==> src/rtl/cordic_disp_pkg.sv <==
// Shared types and constants for the CORDIC result display path.
package cordic_disp_pkg;

    typedef enum logic [1:0] {
        IDLE,
        CONVERT,
        SEND
    } state_t;

    localparam logic [7:0] ASCII_ZERO     = 8'h30;
    localparam logic [3:0] BCD_ADJ_THRESH = 4'd5;
    localparam logic [3:0] BCD_ADJ        = 4'd3;

    // Double-dabble correction: a nibble that would reach 10 or more after
    // the next shift is pre-biased by 3 so the carry lands in the next digit.
    function automatic logic [3:0] bcd_adjust(input logic [3:0] nib);
        return (nib >= BCD_ADJ_THRESH) ? nib + BCD_ADJ : nib;
    endfunction

endpackage

==> src/rtl/bcd_shift_core.sv <==
// Sequential binary-to-BCD converter: one add-3-then-shift step per cycle.
module bcd_shift_core
    import cordic_disp_pkg::*;
#(
    parameter int DATA_W = 12,
    parameter int DIGITS = 4
) (
    input  logic                  clk,
    input  logic                  reset,
    input  logic                  load,
    input  logic [DATA_W-1:0]     data_in,
    input  logic                  step,
    output logic                  done,
    output logic [4*DIGITS-1:0]   bcd_out
);

    localparam int BCD_W = 4 * DIGITS;
    localparam int CNT_W = $clog2(DATA_W + 1);

    logic [BCD_W-1:0]  bcd;
    logic [DATA_W-1:0] bin;
    logic [CNT_W-1:0]  cnt;
    logic [BCD_W-1:0]  bcd_adj;

    // Per-nibble add-3 correction applied ahead of the shift.
    always_comb begin
        bcd_adj = '0;
        for (int i = 0; i < DIGITS; i++) begin
            bcd_adj[4*i +: 4] = bcd_adjust(bcd[4*i +: 4]);
        end
    end

    // Shift register and step counter; load restarts a conversion from zero.
    always_ff @(posedge clk or posedge reset) begin
        if (reset) begin
            bcd <= '0;
            bin <= '0;
            cnt <= '0;
        end else if (load) begin
            bcd <= '0;
            bin <= data_in;
            cnt <= '0;
        end else if (step) begin
            {bcd, bin} <= {bcd_adj, bin} << 1;
            cnt        <= cnt + 1'b1;
        end
    end

    // Flags the step that performs the final shift, so the caller can leave
    // CONVERT on the same edge that completes the conversion.
    assign done    = step && (cnt == CNT_W'(DATA_W - 1));
    assign bcd_out = bcd;

endmodule

==> src/rtl/bcd_display_scheduler.sv <==
// Round-robin arbiter feeding one shared BCD converter, streaming ASCII digits.
module bcd_display_scheduler
    import cordic_disp_pkg::*;
#(
    parameter int N_REQ  = 3,
    parameter int DATA_W = 12,
    parameter int DIGITS = 4,
    parameter int TAG_W  = (N_REQ > 1) ? $clog2(N_REQ) : 1
) (
    input  logic                    clk,
    input  logic                    reset,
    input  logic [N_REQ-1:0]        req,
    input  logic [N_REQ*DATA_W-1:0] req_data,
    output logic [N_REQ-1:0]        gnt,
    output logic                    busy,
    output logic                    out_valid,
    input  logic                    out_ready,
    output logic [7:0]              out_char,
    output logic [TAG_W-1:0]        out_tag,
    output logic                    out_last
);

    localparam int IDX_W = (DIGITS > 1) ? $clog2(DIGITS) : 1;
    localparam int BCD_W = 4 * DIGITS;

    state_t             state;
    logic [TAG_W-1:0]   rr_ptr;
    logic [TAG_W-1:0]   winner;
    logic [TAG_W-1:0]   cand;
    logic               any_req;
    logic [IDX_W-1:0]   idx;
    logic [BCD_W-1:0]   bcd;
    logic [DATA_W-1:0]  win_data;
    logic [3:0]         cur_digit;
    logic               core_done;
    logic               load;
    logic               step;

    // Round-robin search: walk requesters starting at rr_ptr, first hit wins.
    always_comb begin
        any_req = 1'b0;
        winner  = '0;
        cand    = rr_ptr;
        for (int k = 0; k < N_REQ; k++) begin
            if (!any_req && req[cand]) begin
                any_req = 1'b1;
                winner  = cand;
            end
            cand = (cand == TAG_W'(N_REQ - 1)) ? '0 : cand + 1'b1;
        end
    end

    // Select the winning requester's value for capture.
    always_comb begin
        win_data = '0;
        for (int i = 0; i < N_REQ; i++) begin
            if (winner == TAG_W'(i)) begin
                win_data = req_data[i*DATA_W +: DATA_W];
            end
        end
    end

    assign load = (state == IDLE) && any_req;
    assign step = (state == CONVERT);

    // One-hot grant pulse in the capture cycle; held off while reset is high.
    always_comb begin
        gnt = '0;
        if (load && !reset) begin
            for (int i = 0; i < N_REQ; i++) begin
                gnt[i] = (winner == TAG_W'(i));
            end
        end
    end

    bcd_shift_core #(
        .DATA_W (DATA_W),
        .DIGITS (DIGITS)
    ) u_core (
        .clk     (clk),
        .reset   (reset),
        .load    (load),
        .data_in (win_data),
        .step    (step),
        .done    (core_done),
        .bcd_out (bcd)
    );

    // Controller: grant, convert for DATA_W cycles, then hand out digits MSD first.
    always_ff @(posedge clk or posedge reset) begin
        if (reset) begin
            state     <= IDLE;
            rr_ptr    <= '0;
            idx       <= '0;
            busy      <= 1'b0;
            out_valid <= 1'b0;
            out_tag   <= '0;
            out_last  <= 1'b0;
        end else begin
            case (state)
                IDLE: begin
                    if (any_req) begin
                        state   <= CONVERT;
                        busy    <= 1'b1;
                        out_tag <= winner;
                        rr_ptr  <= (winner == TAG_W'(N_REQ - 1)) ? '0 : winner + 1'b1;
                    end
                end
                CONVERT: begin
                    if (core_done) begin
                        state     <= SEND;
                        out_valid <= 1'b1;
                        idx       <= IDX_W'(DIGITS - 1);
                        out_last  <= (DIGITS == 1);
                    end
                end
                SEND: begin
                    if (out_ready) begin
                        if (out_last) begin
                            state     <= IDLE;
                            busy      <= 1'b0;
                            out_valid <= 1'b0;
                            out_last  <= 1'b0;
                        end else begin
                            idx      <= idx - 1'b1;
                            out_last <= (idx == IDX_W'(1));
                        end
                    end
                end
                default: state <= IDLE;
            endcase
        end
    end

    // Digit mux: pick the nibble addressed by idx and convert to ASCII.
    always_comb begin
        cur_digit = '0;
        for (int i = 0; i < DIGITS; i++) begin
            if (idx == IDX_W'(i)) begin
                cur_digit = bcd[4*i +: 4];
            end
        end
    end

    assign out_char = (state == SEND) ? ASCII_ZERO + {4'h0, cur_digit} : 8'h00;

endmodule

==> config.mk <==
export PLATFORM = asap7
export DESIGN_NAME = bcd_display_scheduler
export DESIGN_NICKNAME = d
export VERILOG_FILES = /design/src/rtl/cordic_disp_pkg.sv /design/src/rtl/bcd_shift_core.sv /design/src/rtl/bcd_display_scheduler.sv
export SDC_FILE = /design/constraint.sdc
export NUM_CORES = 1
export LEC_CHECK = 0
export ABC_AREA = 0
export BUFFER_PORTS_ARGS = -buffer_cell BUFx2_ASAP7_75t_R
export CAP_MARGIN = 10
export CORE_MARGIN = 2
export CORE_UTILIZATION = 28
export CORNER = WC
export CTS_BUF_LIST = BUFx16f_ASAP7_75t_R
export DETAILED_ROUTE_END_ITERATION = 10
export HOLD_SLACK_MARGIN = 5.0
export MAX_ROUTING_LAYER = M5
export PLACE_DENSITY = 0.5
export SLEW_MARGIN = 20
export SYNTH_ARGS = -nofsm -noshare
export SYNTH_HDL_FRONTEND = slang
export SYNTH_HIERARCHICAL = 1
export SYNTH_MINIMUM_KEEP_SIZE = 0
export SYNTH_SLANG_ARGS = --single-unit
==> constraint.sdc <==
# times in ps, capacitances in fF
create_clock -name clk -period 440 [get_ports clk]
set_input_delay 110 -clock clk [delete_from_list [all_inputs] [get_ports clk]]
set_output_delay 110 -clock clk [all_outputs]
set_load 0.5 [all_outputs]
==> results.yml, run 1 <==
routing:
  vias: 3214
  drt_wl_total_um: 950
  drt.antenna.violating_nets: 0
  routedWlPerCell_um: 1.78
  drt-initial-drc-count: 73
  detail_route.drc_violations: 0
  vias_per_cell: 6.03
  dr_pass1_iterations: 3
grt:
  first_global_vias: 3167
  pin_count_of_the_biggest_net_entering_global_routing: 39
  groute.usage.overall: 0.0577
  global_route_wire_length_before_repair_um: 1530
  overflow: 0
cells_and_area:
  diodes: 0
  layout-area-overhead-vs-synth_pct: 26.7
  seq_area_um2: 15.9
  finish.instance_area_um2: 53.7
  multi_input_logic_area_um2: 22.5
  nets_finish: 486
  n_fill_cell: 737
  final_layout_size_suffix_gt1_frac: 0.434
yosys:
  yosysUniqueCellTypes: 31
  syn_avg_cell_area_um2: 0.129
  synth_top_area_share: 0.376
  synth_seq_area_share: 0.376
  netlist_area_pre_place_um2: 42.4
  yosys_warnings: 33
  syn_inst: 329
  synthDominantAreaCellType: "DFFASRHQNx1_ASAP7_75t_R"
  postSynthRegisterBits: 42
  synthTopCellsByArea: "DFFASRHQNx1_ASAP7_75t_R, AO21x1_ASAP7_75t_R, AND2x2_ASAP7_75t_R, OA211x2_ASAP7_75t_R, NAND2x1_ASAP7_75t_R"
clock_network:
  clock_tree.buffer_depth: 2
  postCtsHoldBufs: 0
  depth_of_the_cts_h_tree: 2
  tritoncts_clock_tree: "built"
  clk_transition_reported_paths_ps: 16
  tritoncts.num_buffers: 5
  cts_sinks: 42
  clk-insertion-delay-late_ps: 57
  cts-root-buf: "BUFx16f_ASAP7_75t_R"
status:
  status: "complete, but fails checks"
  failed_checks: "negative setup slack"
timing:
  timing_max_transition_violations_final: 0
  max_clock_freq_ghz: 2.07
  setup_viol: 7
  tightest_slew_margin_relative_to_the_limit: 0.318
  setup_tns_final_ps: -215
  fin_skew_ps: 3.55
  rsz0062_at_grt: "yes"
  post-route-min-period_ps: 483
  post-route-period-util: 1.10
  finalHoldViolCount: 0
  worstMarginPinSlew_ps: 218
  post-route-worst-setup-slack_ps: -43.1
pwr:
  pwr_density_cell_mw_per_mm2: 12500
  power.total_mw: 0.670
  p_leak_nw: 551
  vdd.ir_drop.worst_mv: 2.99
min_path:
  hold_class: "in2reg"
  hold_depth: 3
worst_setup_path:
  crit_chain: "AND2x2, AO21x1, OR2x2, OA211x2, BUFx3"
  end_kind: "primary output"
  worst-r2r-cell-count: 9
  timing.critical_path.arrival_ps: 373
  cp_data_required_time_ps: 330
  cpMaxStageDelayCell: "DFFASRHQNx1_ASAP7_75t_R"
  critical_path.max_stage_delay_ps: 120
  crit_type: "reg2out"
  critical_path.max_fanout: 7
  setup.worst_path.start_class: "flop"
placed_design:
  gp_congestion: 0.567
  post-dp-hpwl_um: 722
  standard_cell_area_after_detailed_placement_um2: 50.9
  port_buffers: 55
die:
  boundaryPins: 58
  rows: 44
  placeableCoreArea_um2: 145
  floorplan.die.width_um: 16.3
  floorplan.die_area_um2: 266
  die_h_um: 16.3
  effective_utilization_at_floorplan: 0.292
job:
  timing.max_cap.violations: 0
[area by class of cell]
class	instances	area share
multi-input cells	218	0.419
flip-flops and latches	42	0.297
repair buffers	94	0.132
well taps	88	0.0478
tie cells	44	0.0359
inverters	39	0.0348
clock buffers	5	0.0299
clock inverters	3	0.00380
[synthesized netlist by cell type, drive strengths merged]
library cell,n
OAI21,3
OA211,22
AOI21,4
BUF,27
OR2,5
XNOR2,6
AO221,4
NAND2,20
AO32,1
OR4,1
OA21,8
OR3,5
AOI211,3
INV,39
AND2,34
AND4,8
TIELO,1
AO22,6
AO21,59
NOR2,11
DFFASRHQN,42
AND3,7
OA22,9
TIEHI,2
NOR3,2
[registers in the layout, summed over array words and instances, names as in the netlist]
signal	flops
out_tag	1
out_valid	1
idx	2
state	2
rr_ptr	2
busy	1
u_core/cnt	4
u_core/bcd_out	16
u_core/bin	12
out_last	1
[through the flow]
stage	cells	utilization	setup slack, ps	hold WS (ps)
3_5_place_dp	516	0.351	12.4	108
4_1_cts	533	0.369	-45.5	102
6_report	533	0.370	-43.1	104
2_1_floorplan	370	-	-14.4	102
3_3_place_gp	516	0.351	17.6	106
5_1_grt	533	0.370	-54.3	104
[power breakdown]
| part | switching (mW) | internal [mW] | total [mW] |
|---|---|---|---|
| Sequential | 0.0314 | 0.144 | 0.175 |
| Clock | 0.0365 | 0.0632 | 0.0997 |
| Combinational | 0.176 | 0.219 | 0.395 |
[worst max-delay path: cells and delay by family, from the launching register on]
family / cells / cell delay (ps)
buf+inv: 1 / 28
simple gates: 2 / 83
compound gates: 2 / 85
flops: 1 / 120
[cells by family after synthesis]
kind of cell / after synthesis / synth area share
flops: 42 / 0.376
buf+inv: 66 / 0.0991
simple gates: 93 / 0.200
compound gates: 119 / 0.299
other cells: 3 / 0.00310
xor+xnor: 6 / 0.0230
[layout by cell type, fill, tap and decap left out, types with 3 or more instances in the layout]
cell type / instances
OA22x2_ASAP7_75t_R: 9
AND2x4_ASAP7_75t_R: 3
OR2x2_ASAP7_75t_R: 5
BUFx2_ASAP7_75t_R: 79
INVx1_ASAP7_75t_R: 33
BUFx3_ASAP7_75t_R: 14
AOI211x1_ASAP7_75t_R: 3
AO22x1_ASAP7_75t_R: 6
XNOR2x2_ASAP7_75t_R: 5
AO21x1_ASAP7_75t_R: 59
DFFASRHQNx1_ASAP7_75t_R: 42
AND3x1_ASAP7_75t_R: 6
BUFx16f_ASAP7_75t_R: 5
AND4x1_ASAP7_75t_R: 8
INVx2_ASAP7_75t_R: 6
OR3x1_ASAP7_75t_R: 5
OA21x2_ASAP7_75t_R: 8
OA211x2_ASAP7_75t_R: 22
AO221x1_ASAP7_75t_R: 4
NAND2x1_ASAP7_75t_R: 20
NOR2x1_ASAP7_75t_R: 11
AND2x2_ASAP7_75t_R: 31
AOI21x1_ASAP7_75t_R: 4
OAI21x1_ASAP7_75t_R: 3
TIEHIx1_ASAP7_75t_R: 42
[what timing repair did]
action,in CTS,in global routing
endpoints found under the setup margin,7,11
pin swaps,8,7
cloned,0,0
setup buffers,10,2
gates resized for setup,6,8
hold endpoints to repair,0,0
[per-layer routing]
| layer | GRT usage | wire (um) | part of all wire |
|---|---|---|---|
| M2 | 0.100 | 412 | 0.43 |
| M3 | 0.0802 | 406 | 0.43 |
| M4 | 0.0268 | 108 | 0.11 |
| M5 | 0.0102 | 23 | 0.024 |
| M6 | - | 0 | 0 |
| M7 | - | 0 | 0 |
[final timing paths]
path | start | endpoint | slack, ps
hold reg to reg | busy | busy | 107
setup reg to reg | state[0] | idx[0] | 19
max in group asynchronous | reset | u_core/bcd_out[9] | 279
setup / recovery | idx[1] | out_char[1] | -43
hold / removal | out_ready | state[1] | 104
min in group asynchronous | reset | rr_ptr[0] | 114
No activity file was read; power rests on OpenSTA's default activity.
==> run 2, diff against run 1 <==
--- a/config.mk
+++ b/config.mk
@@ -6,7 +6,7 @@
 export NUM_CORES = 1
 export LEC_CHECK = 0
 export ABC_AREA = 0
-export BUFFER_PORTS_ARGS = -buffer_cell BUFx2_ASAP7_75t_R
+export BUFFER_PORTS_ARGS = -buffer_cell BUFx3_ASAP7_75t_R
 export CAP_MARGIN = 10
 export CORE_MARGIN = 2
 export CORE_UTILIZATION = 28
@@ -16,7 +16,6 @@
 export HOLD_SLACK_MARGIN = 5.0
 export MAX_ROUTING_LAYER = M5
 export PLACE_DENSITY = 0.5
-export SLEW_MARGIN = 20
 export SYNTH_ARGS = -nofsm -noshare
 export SYNTH_HDL_FRONTEND = slang
 export SYNTH_HIERARCHICAL = 1
==> results.yml, run 2 (synthesized netlist as in run 1, its figures left out) <==
clock_network:
  clk-insertion-delay-late_ps: 57
  tritoncts_clock_tree: "built"
  cts_sinks: 42
  tritoncts.num_buffers: 5
  clk_transition_reported_paths_ps: 17
  cts-root-buf: "BUFx16f_ASAP7_75t_R"
  clock_tree.buffer_depth: 2
  depth_of_the_cts_h_tree: 2
worst_setup_path:
  setup.worst_path.start: "idx[1]"
  worst-path-stages: 5
  worst-r2r-cell-count: 9
  critical_path.reg2reg.startpoint: "state[0]"
  critical_path.max_fanout: 7
  crit_type: "reg2out"
  end_kind: "primary output"
  critical_path.max_stage_delay_ps: 119
  timing.critical_path.arrival_ps: 374
  setup.worst_path.start_class: "flop"
  cpMaxStageDelayCell: "DFFASRHQNx1_ASAP7_75t_R"
  crit_end: "out_char[3]"
  worst_r2r_endpoint: "idx[0]"
  timing.critical_path.max_delay_family: "flip-flops"
  regToRegSetupSlack_ps: 13
  cp_data_required_time_ps: 330
  crit_chain: "AND2x2, AO21x1, OR2x2, OA211x2, BUFx3"
  path_buf_inv: 1
cells_and_area:
  number_of_flip_flops_in_the_largest_register: 16
  layout-area-overhead-vs-synth_pct: 28.5
  nets_finish: 486
  layout.cells.most_common_list: "BUFx3_ASAP7_75t_R, AO21x1_ASAP7_75t_R, DFFASRHQNx1_ASAP7_75t_R, TIEHIx1_ASAP7_75t_R, INVx1_ASAP7_75t_R"
  finish.instance_area_um2: 54.5
  diodes: 0
  most_common_cell_after_layout_fill_and_taps_aside: "BUFx3_ASAP7_75t_R"
  final_layout_size_suffix_gt1_frac: 0.436
timing:
  rsz0062_at_grt: "yes"
  post-route-min-period_ps: 484
  max_clock_freq_ghz: 2.07
  fin_skew_ps: 3.79
  setup_viol: 6
  post-route-worst-setup-slack_ps: -43.6
  finalHoldViolCount: 0
  timing_max_transition_violations_final: 0
  post-route-period-util: 1.10
  hold_slack_ps: 99.1
  tightest_slew_margin_relative_to_the_limit: 0.309
  worstMarginPinSlew_ps: 221
  setup_tns_final_ps: -204
routing:
  detail_route.drc_violations: 0
  vias_per_cell: 6.10
  dr_pass1_iterations: 3
  routedWlPerCell_um: 1.80
  drt-initial-drc-count: 91
  drt_wl_total_um: 961
  drt.antenna.violating_nets: 0
  vias: 3250
grt:
  first_global_vias: 2954
  groute.usage.overall: 0.0563
  overflow: 0
  pin_count_of_the_biggest_net_entering_global_routing: 39
  global_route_wire_length_before_repair_um: 1490
pwr:
  power.net_switching_mw: 0.246
  vdd.ir_drop.worst_mv: 2.99
  sequentialPowerShare: 0.258
  internal_power_mw: 0.432
  switching_share: 0.363
  power.total_mw: 0.678
  clock_power_share: 0.151
  pwr_density_cell_mw_per_mm2: 12500
  power_frac_comb: 0.591
  p_leak_nw: 579
placed_design:
  gp_congestion: 0.568
  port_buffers: 55
  standard_cell_area_after_detailed_placement_um2: 51.6
  post-dp-hpwl_um: 717
status:
  status: "complete, but fails checks"
  failed_checks: "negative setup slack"
die:
  floorplan.die_area_um2: 266
  boundaryPins: 58
  die_h_um: 16.3
  floorplan.die.width_um: 16.3
  placeableCoreArea_um2: 145
  rows: 44
  effective_utilization_at_floorplan: 0.292
job:
  timing.max_cap.violations: 0
min_path:
  hold_class: "in2reg"
==> run 2: changes by cell type in the layout (fill, tap and decap cells not counted) <==
cell and delta:
AND3x2_ASAP7_75t_R +1, AND3x4_ASAP7_75t_R -1, BUFx2_ASAP7_75t_R -49, BUFx3_ASAP7_75t_R +47, BUFx6f_ASAP7_75t_R +2, INVx1_ASAP7_75t_R -1, INVx4_ASAP7_75t_R +1
==> run 2: stage by stage <==
stage | setup WS [ps] | utilization | cells
global placement | 18.2 | 0.356 | 514
detailed placement | 10.5 | 0.356 | 514
CTS | -45.8 | 0.373 | 530
global route | -55.1 | 0.376 | 533
floorplan | -14.4 | - | 370
finish | -43.6 | 0.376 | 533
==> run 2: area by class of cell <==
| cell class | instances | area [um^2] |
|---|---|---|
| Clock inverter | 3 | 0.248 |
| Clock buffer | 5 | 1.60 |
| Tie cell | 44 | 1.92 |
| Sequential cell | 42 | 15.9 |
| Fill cell | 742 | 90.5 |
| Timing Repair Buffer | 94 | 7.93 |
| Tap cell | 88 | 2.57 |
| Inverter | 39 | 1.87 |
| Multi-Input combinational cell | 218 | 22.4 |
==> run 2: tightest hold or removal path: stages <==
cell	delay (ps)
BUFx3_ASAP7_75t_R	22
NAND2x1_ASAP7_75t_R	14
AO21x1_ASAP7_75t_R	31
==> run 2: worst min-delay path by stage <==
stage | startpoint | endpoint | slack, ps | cells after the start
floorplan | busy | busy | 102 | 2
global placement | busy | busy | 107 | 2
detailed placement | busy | busy | 107 | 2
CTS | out_ready | state[1] | 97 | 3
global route | out_ready | state[1] | 101 | 3
finish | out_ready | state[1] | 99 | 3
==> run 2: power groups by stage <==
| stage | combinational, mW | sequential [mW] | clock, mW |
|---|---|---|---|
| 6_report | 0.401 | 0.175 | 0.103 |
| 5_1_grt | 0.423 | 0.178 | 0.106 |
| 4_1_cts | 0.398 | 0.175 | 0.104 |
| 3_5_place_dp | 0.388 | 0.176 | 0 |
| 3_3_place_gp | 0.387 | 0.176 | 0 |
| 2_1_floorplan | 0.336 | 0.182 | 0 |
==> run 2: what timing repair did <==
action                                  4_1_cts  5_1_grt
setup buffers                                 8        3
pin swaps                                     8        2
endpoints found under the setup margin        7        7
gates resized for setup                       4        3
cloned                                        0        0
hold buffers                                  0        0
==> run 2: per-layer routing <==
metal / track usage / up-vias / wire length, um
M7: - / - / 0
M6: - / 0 / 0
M5: 0.0110 / 0 / 21
M4: 0.0339 / 19 / 131
M3: 0.0723 / 161 / 397
M2: 0.0969 / 1769 / 411
M1: - / 1301 / -
==> run 3, diff against run 2 <==
--- a/config.mk
+++ b/config.mk
@@ -16,6 +16,7 @@
 export HOLD_SLACK_MARGIN = 5.0
 export MAX_ROUTING_LAYER = M5
 export PLACE_DENSITY = 0.5
+export SETUP_SLACK_MARGIN = 15.0
 export SYNTH_ARGS = -nofsm -noshare
 export SYNTH_HDL_FRONTEND = slang
 export SYNTH_HIERARCHICAL = 1
==> results.yml, run 3 (synthesized netlist as in run 1, its figures left out) <==
die:
  rows: 44
  floorplan.die.width_um: 16.3
  die_h_um: 16.3
  placeableCoreArea_um2: 145
  effective_utilization_at_floorplan: 0.292
  floorplan.die_area_um2: 266
  boundaryPins: 58
min_path:
  min_from: "out_ready"
  hold_class: "in2reg"
worst_setup_path:
  critical_path.reg2reg.startpoint: "rr_ptr[1]"
  crit_type: "reg2out"
  cp_data_required_time_ps: 330
  timing.critical_path.arrival_ps: 377
  critical_path.max_stage_delay_ps: 120
  setup.worst_path.start: "idx[1]"
  end_kind: "primary output"
  crit_chain: "AND2x2, AO21x1, OR2x2, OA211x2, BUFx3"
  cpMaxStageDelayCell: "DFFASRHQNx1_ASAP7_75t_R"
  setup.worst_path.start_class: "flop"
  critical_path.max_fanout: 7
grt:
  global_route_wire_length_before_repair_um: 1550
  first_global_vias: 3080
  groute.usage.overall: 0.0585
  pin_count_of_the_biggest_net_entering_global_routing: 39
  overflow: 0
cells_and_area:
  post-route-util: 0.378
  most_common_cell_after_layout_fill_and_taps_aside: "BUFx3_ASAP7_75t_R"
  layout.cells.most_common_list: "BUFx3_ASAP7_75t_R, AO21x1_ASAP7_75t_R, DFFASRHQNx1_ASAP7_75t_R, TIEHIx1_ASAP7_75t_R, INVx1_ASAP7_75t_R"
  multi_input_logic_area_um2: 22.5
  number_of_flip_flops_in_the_largest_register: 16
  seq_area_um2: 15.9
  finish.instance_area_um2: 54.8
  layout-area-overhead-vs-synth_pct: 29.4
  nets_finish: 488
  n_fill_cell: 734
  final_layout_size_suffix_gt1_frac: 0.438
  diodes: 0
pwr:
  p_leak_nw: 591
  pwr_density_cell_mw_per_mm2: 12400
  power.total_mw: 0.679
  vdd.ir_drop.worst_mv: 3.05
routing:
  vias: 3250
  drt_wl_total_um: 968
  dr_pass1_iterations: 2
  routedWlPerCell_um: 1.81
  vias_per_cell: 6.07
  drt.antenna.violating_nets: 0
  detail_route.drc_violations: 0
  drt-initial-drc-count: 67
timing:
  worstMarginPinSlew_ps: 224
  fin_skew_ps: 3.17
  rsz0062_at_grt: "yes"
  post-route-period-util: 1.11
  tightest_slew_margin_relative_to_the_limit: 0.299
  setup_tns_final_ps: -219
  max_clock_freq_ghz: 2.05
  setup_viol: 7
  post-route-min-period_ps: 487
  finalHoldViolCount: 0
  timing_max_transition_violations_final: 0
  post-route-worst-setup-slack_ps: -46.9
status:
  status: "complete, but fails checks"
  failed_checks: "negative setup slack"
placed_design:
  post-dp-hpwl_um: 728
  standard_cell_area_after_detailed_placement_um2: 51.7
  pre_cts_slack_ps: 11.3
  port_buffers: 55
  gp_congestion: 0.571
clock_network:
  clk_transition_reported_paths_ps: 16
  cts_sinks: 42
  tritoncts.num_buffers: 5
  postCtsHoldBufs: 0
  cts-root-buf: "BUFx16f_ASAP7_75t_R"
  tritoncts_clock_tree: "built"
  clk-insertion-delay-late_ps: 56
  clock_tree.buffer_depth: 2
  depth_of_the_cts_h_tree: 2
job:
  timing.max_cap.violations: 0
==> run 3: cell count changes in the layout (fill, tap and decap cells not counted), moves of 2 or more <==
cell,delta
BUFx2_ASAP7_75t_R,-2
BUFx3_ASAP7_75t_R,+2
BUFx4f_ASAP7_75t_R,+2
INVx3_ASAP7_75t_R,+2
==> run 3: repair_timing <==
item                       in CTS  in global routing
setup endpoints to repair       9                 28
pin swaps                       8                  7
setup buffers                   9                  2
resized for setup               7                 11
cloned                          0                  1
==> run 3: area by class of cell <==
cell class	count	share of cell area
Multi-Input combinational cell	218	0.410
Sequential cell	42	0.290
Timing Repair Buffer	96	0.150
Tap cell	88	0.0468
Tie cell	44	0.0351
Inverter	39	0.0346
Clock buffer	5	0.0292
Clock inverter	3	0.00372
==> run 3: worst paths after layout <==
| check | cells past startpoint | to | slack [ps] |
|---|---|---|---|
| worst max-delay path | 5 | out_char[2] | -47 |
| worst min-delay path | 3 | state[1] | 99 |
| max in group asynchronous | 2 | u_core/bcd_out[8] | 281 |
| min in group asynchronous | 2 | u_core/bcd_out[15] | 114 |
| worst max register to register | 9 | u_core/bin[5] | 17 |
| worst min register to register | 2 | busy | 104 |
==> run 3: metal layers <==
metal | vias up | track usage | wire (um)
M1 | 1305 | - | -
M2 | 1799 | 0.105 | 422
M3 | 128 | 0.0754 | 401
M4 | 18 | 0.0327 | 121
M5 | 0 | 0.00946 | 22
M6 | 0 | - | 0
M7 | - | - | 0
==> run 3: worst max-delay path, delay by kind of cell (launching register included) <==
family,cells,cell delay [ps]
AO/OA/AOI/OAI,2,86
buffers and inverters,1,29
flip-flops,1,120
AND/OR/NAND/NOR,2,85
==> run 3: power by group <==
part / internal (mW) / switching (mW)
clock network: 0.0632 / 0.0363
logic: 0.226 / 0.178
registers: 0.144 / 0.0315
==> run 3: per-stage QoR <==
stage / hold WS [ps] / instances
final: 99.3 / 535
after global routing: 99.2 / 535
after CTS: 98.1 / 532
after detailed placement: 106 / 515
after global placement: 107 / 515
after floorplan: 102 / 370
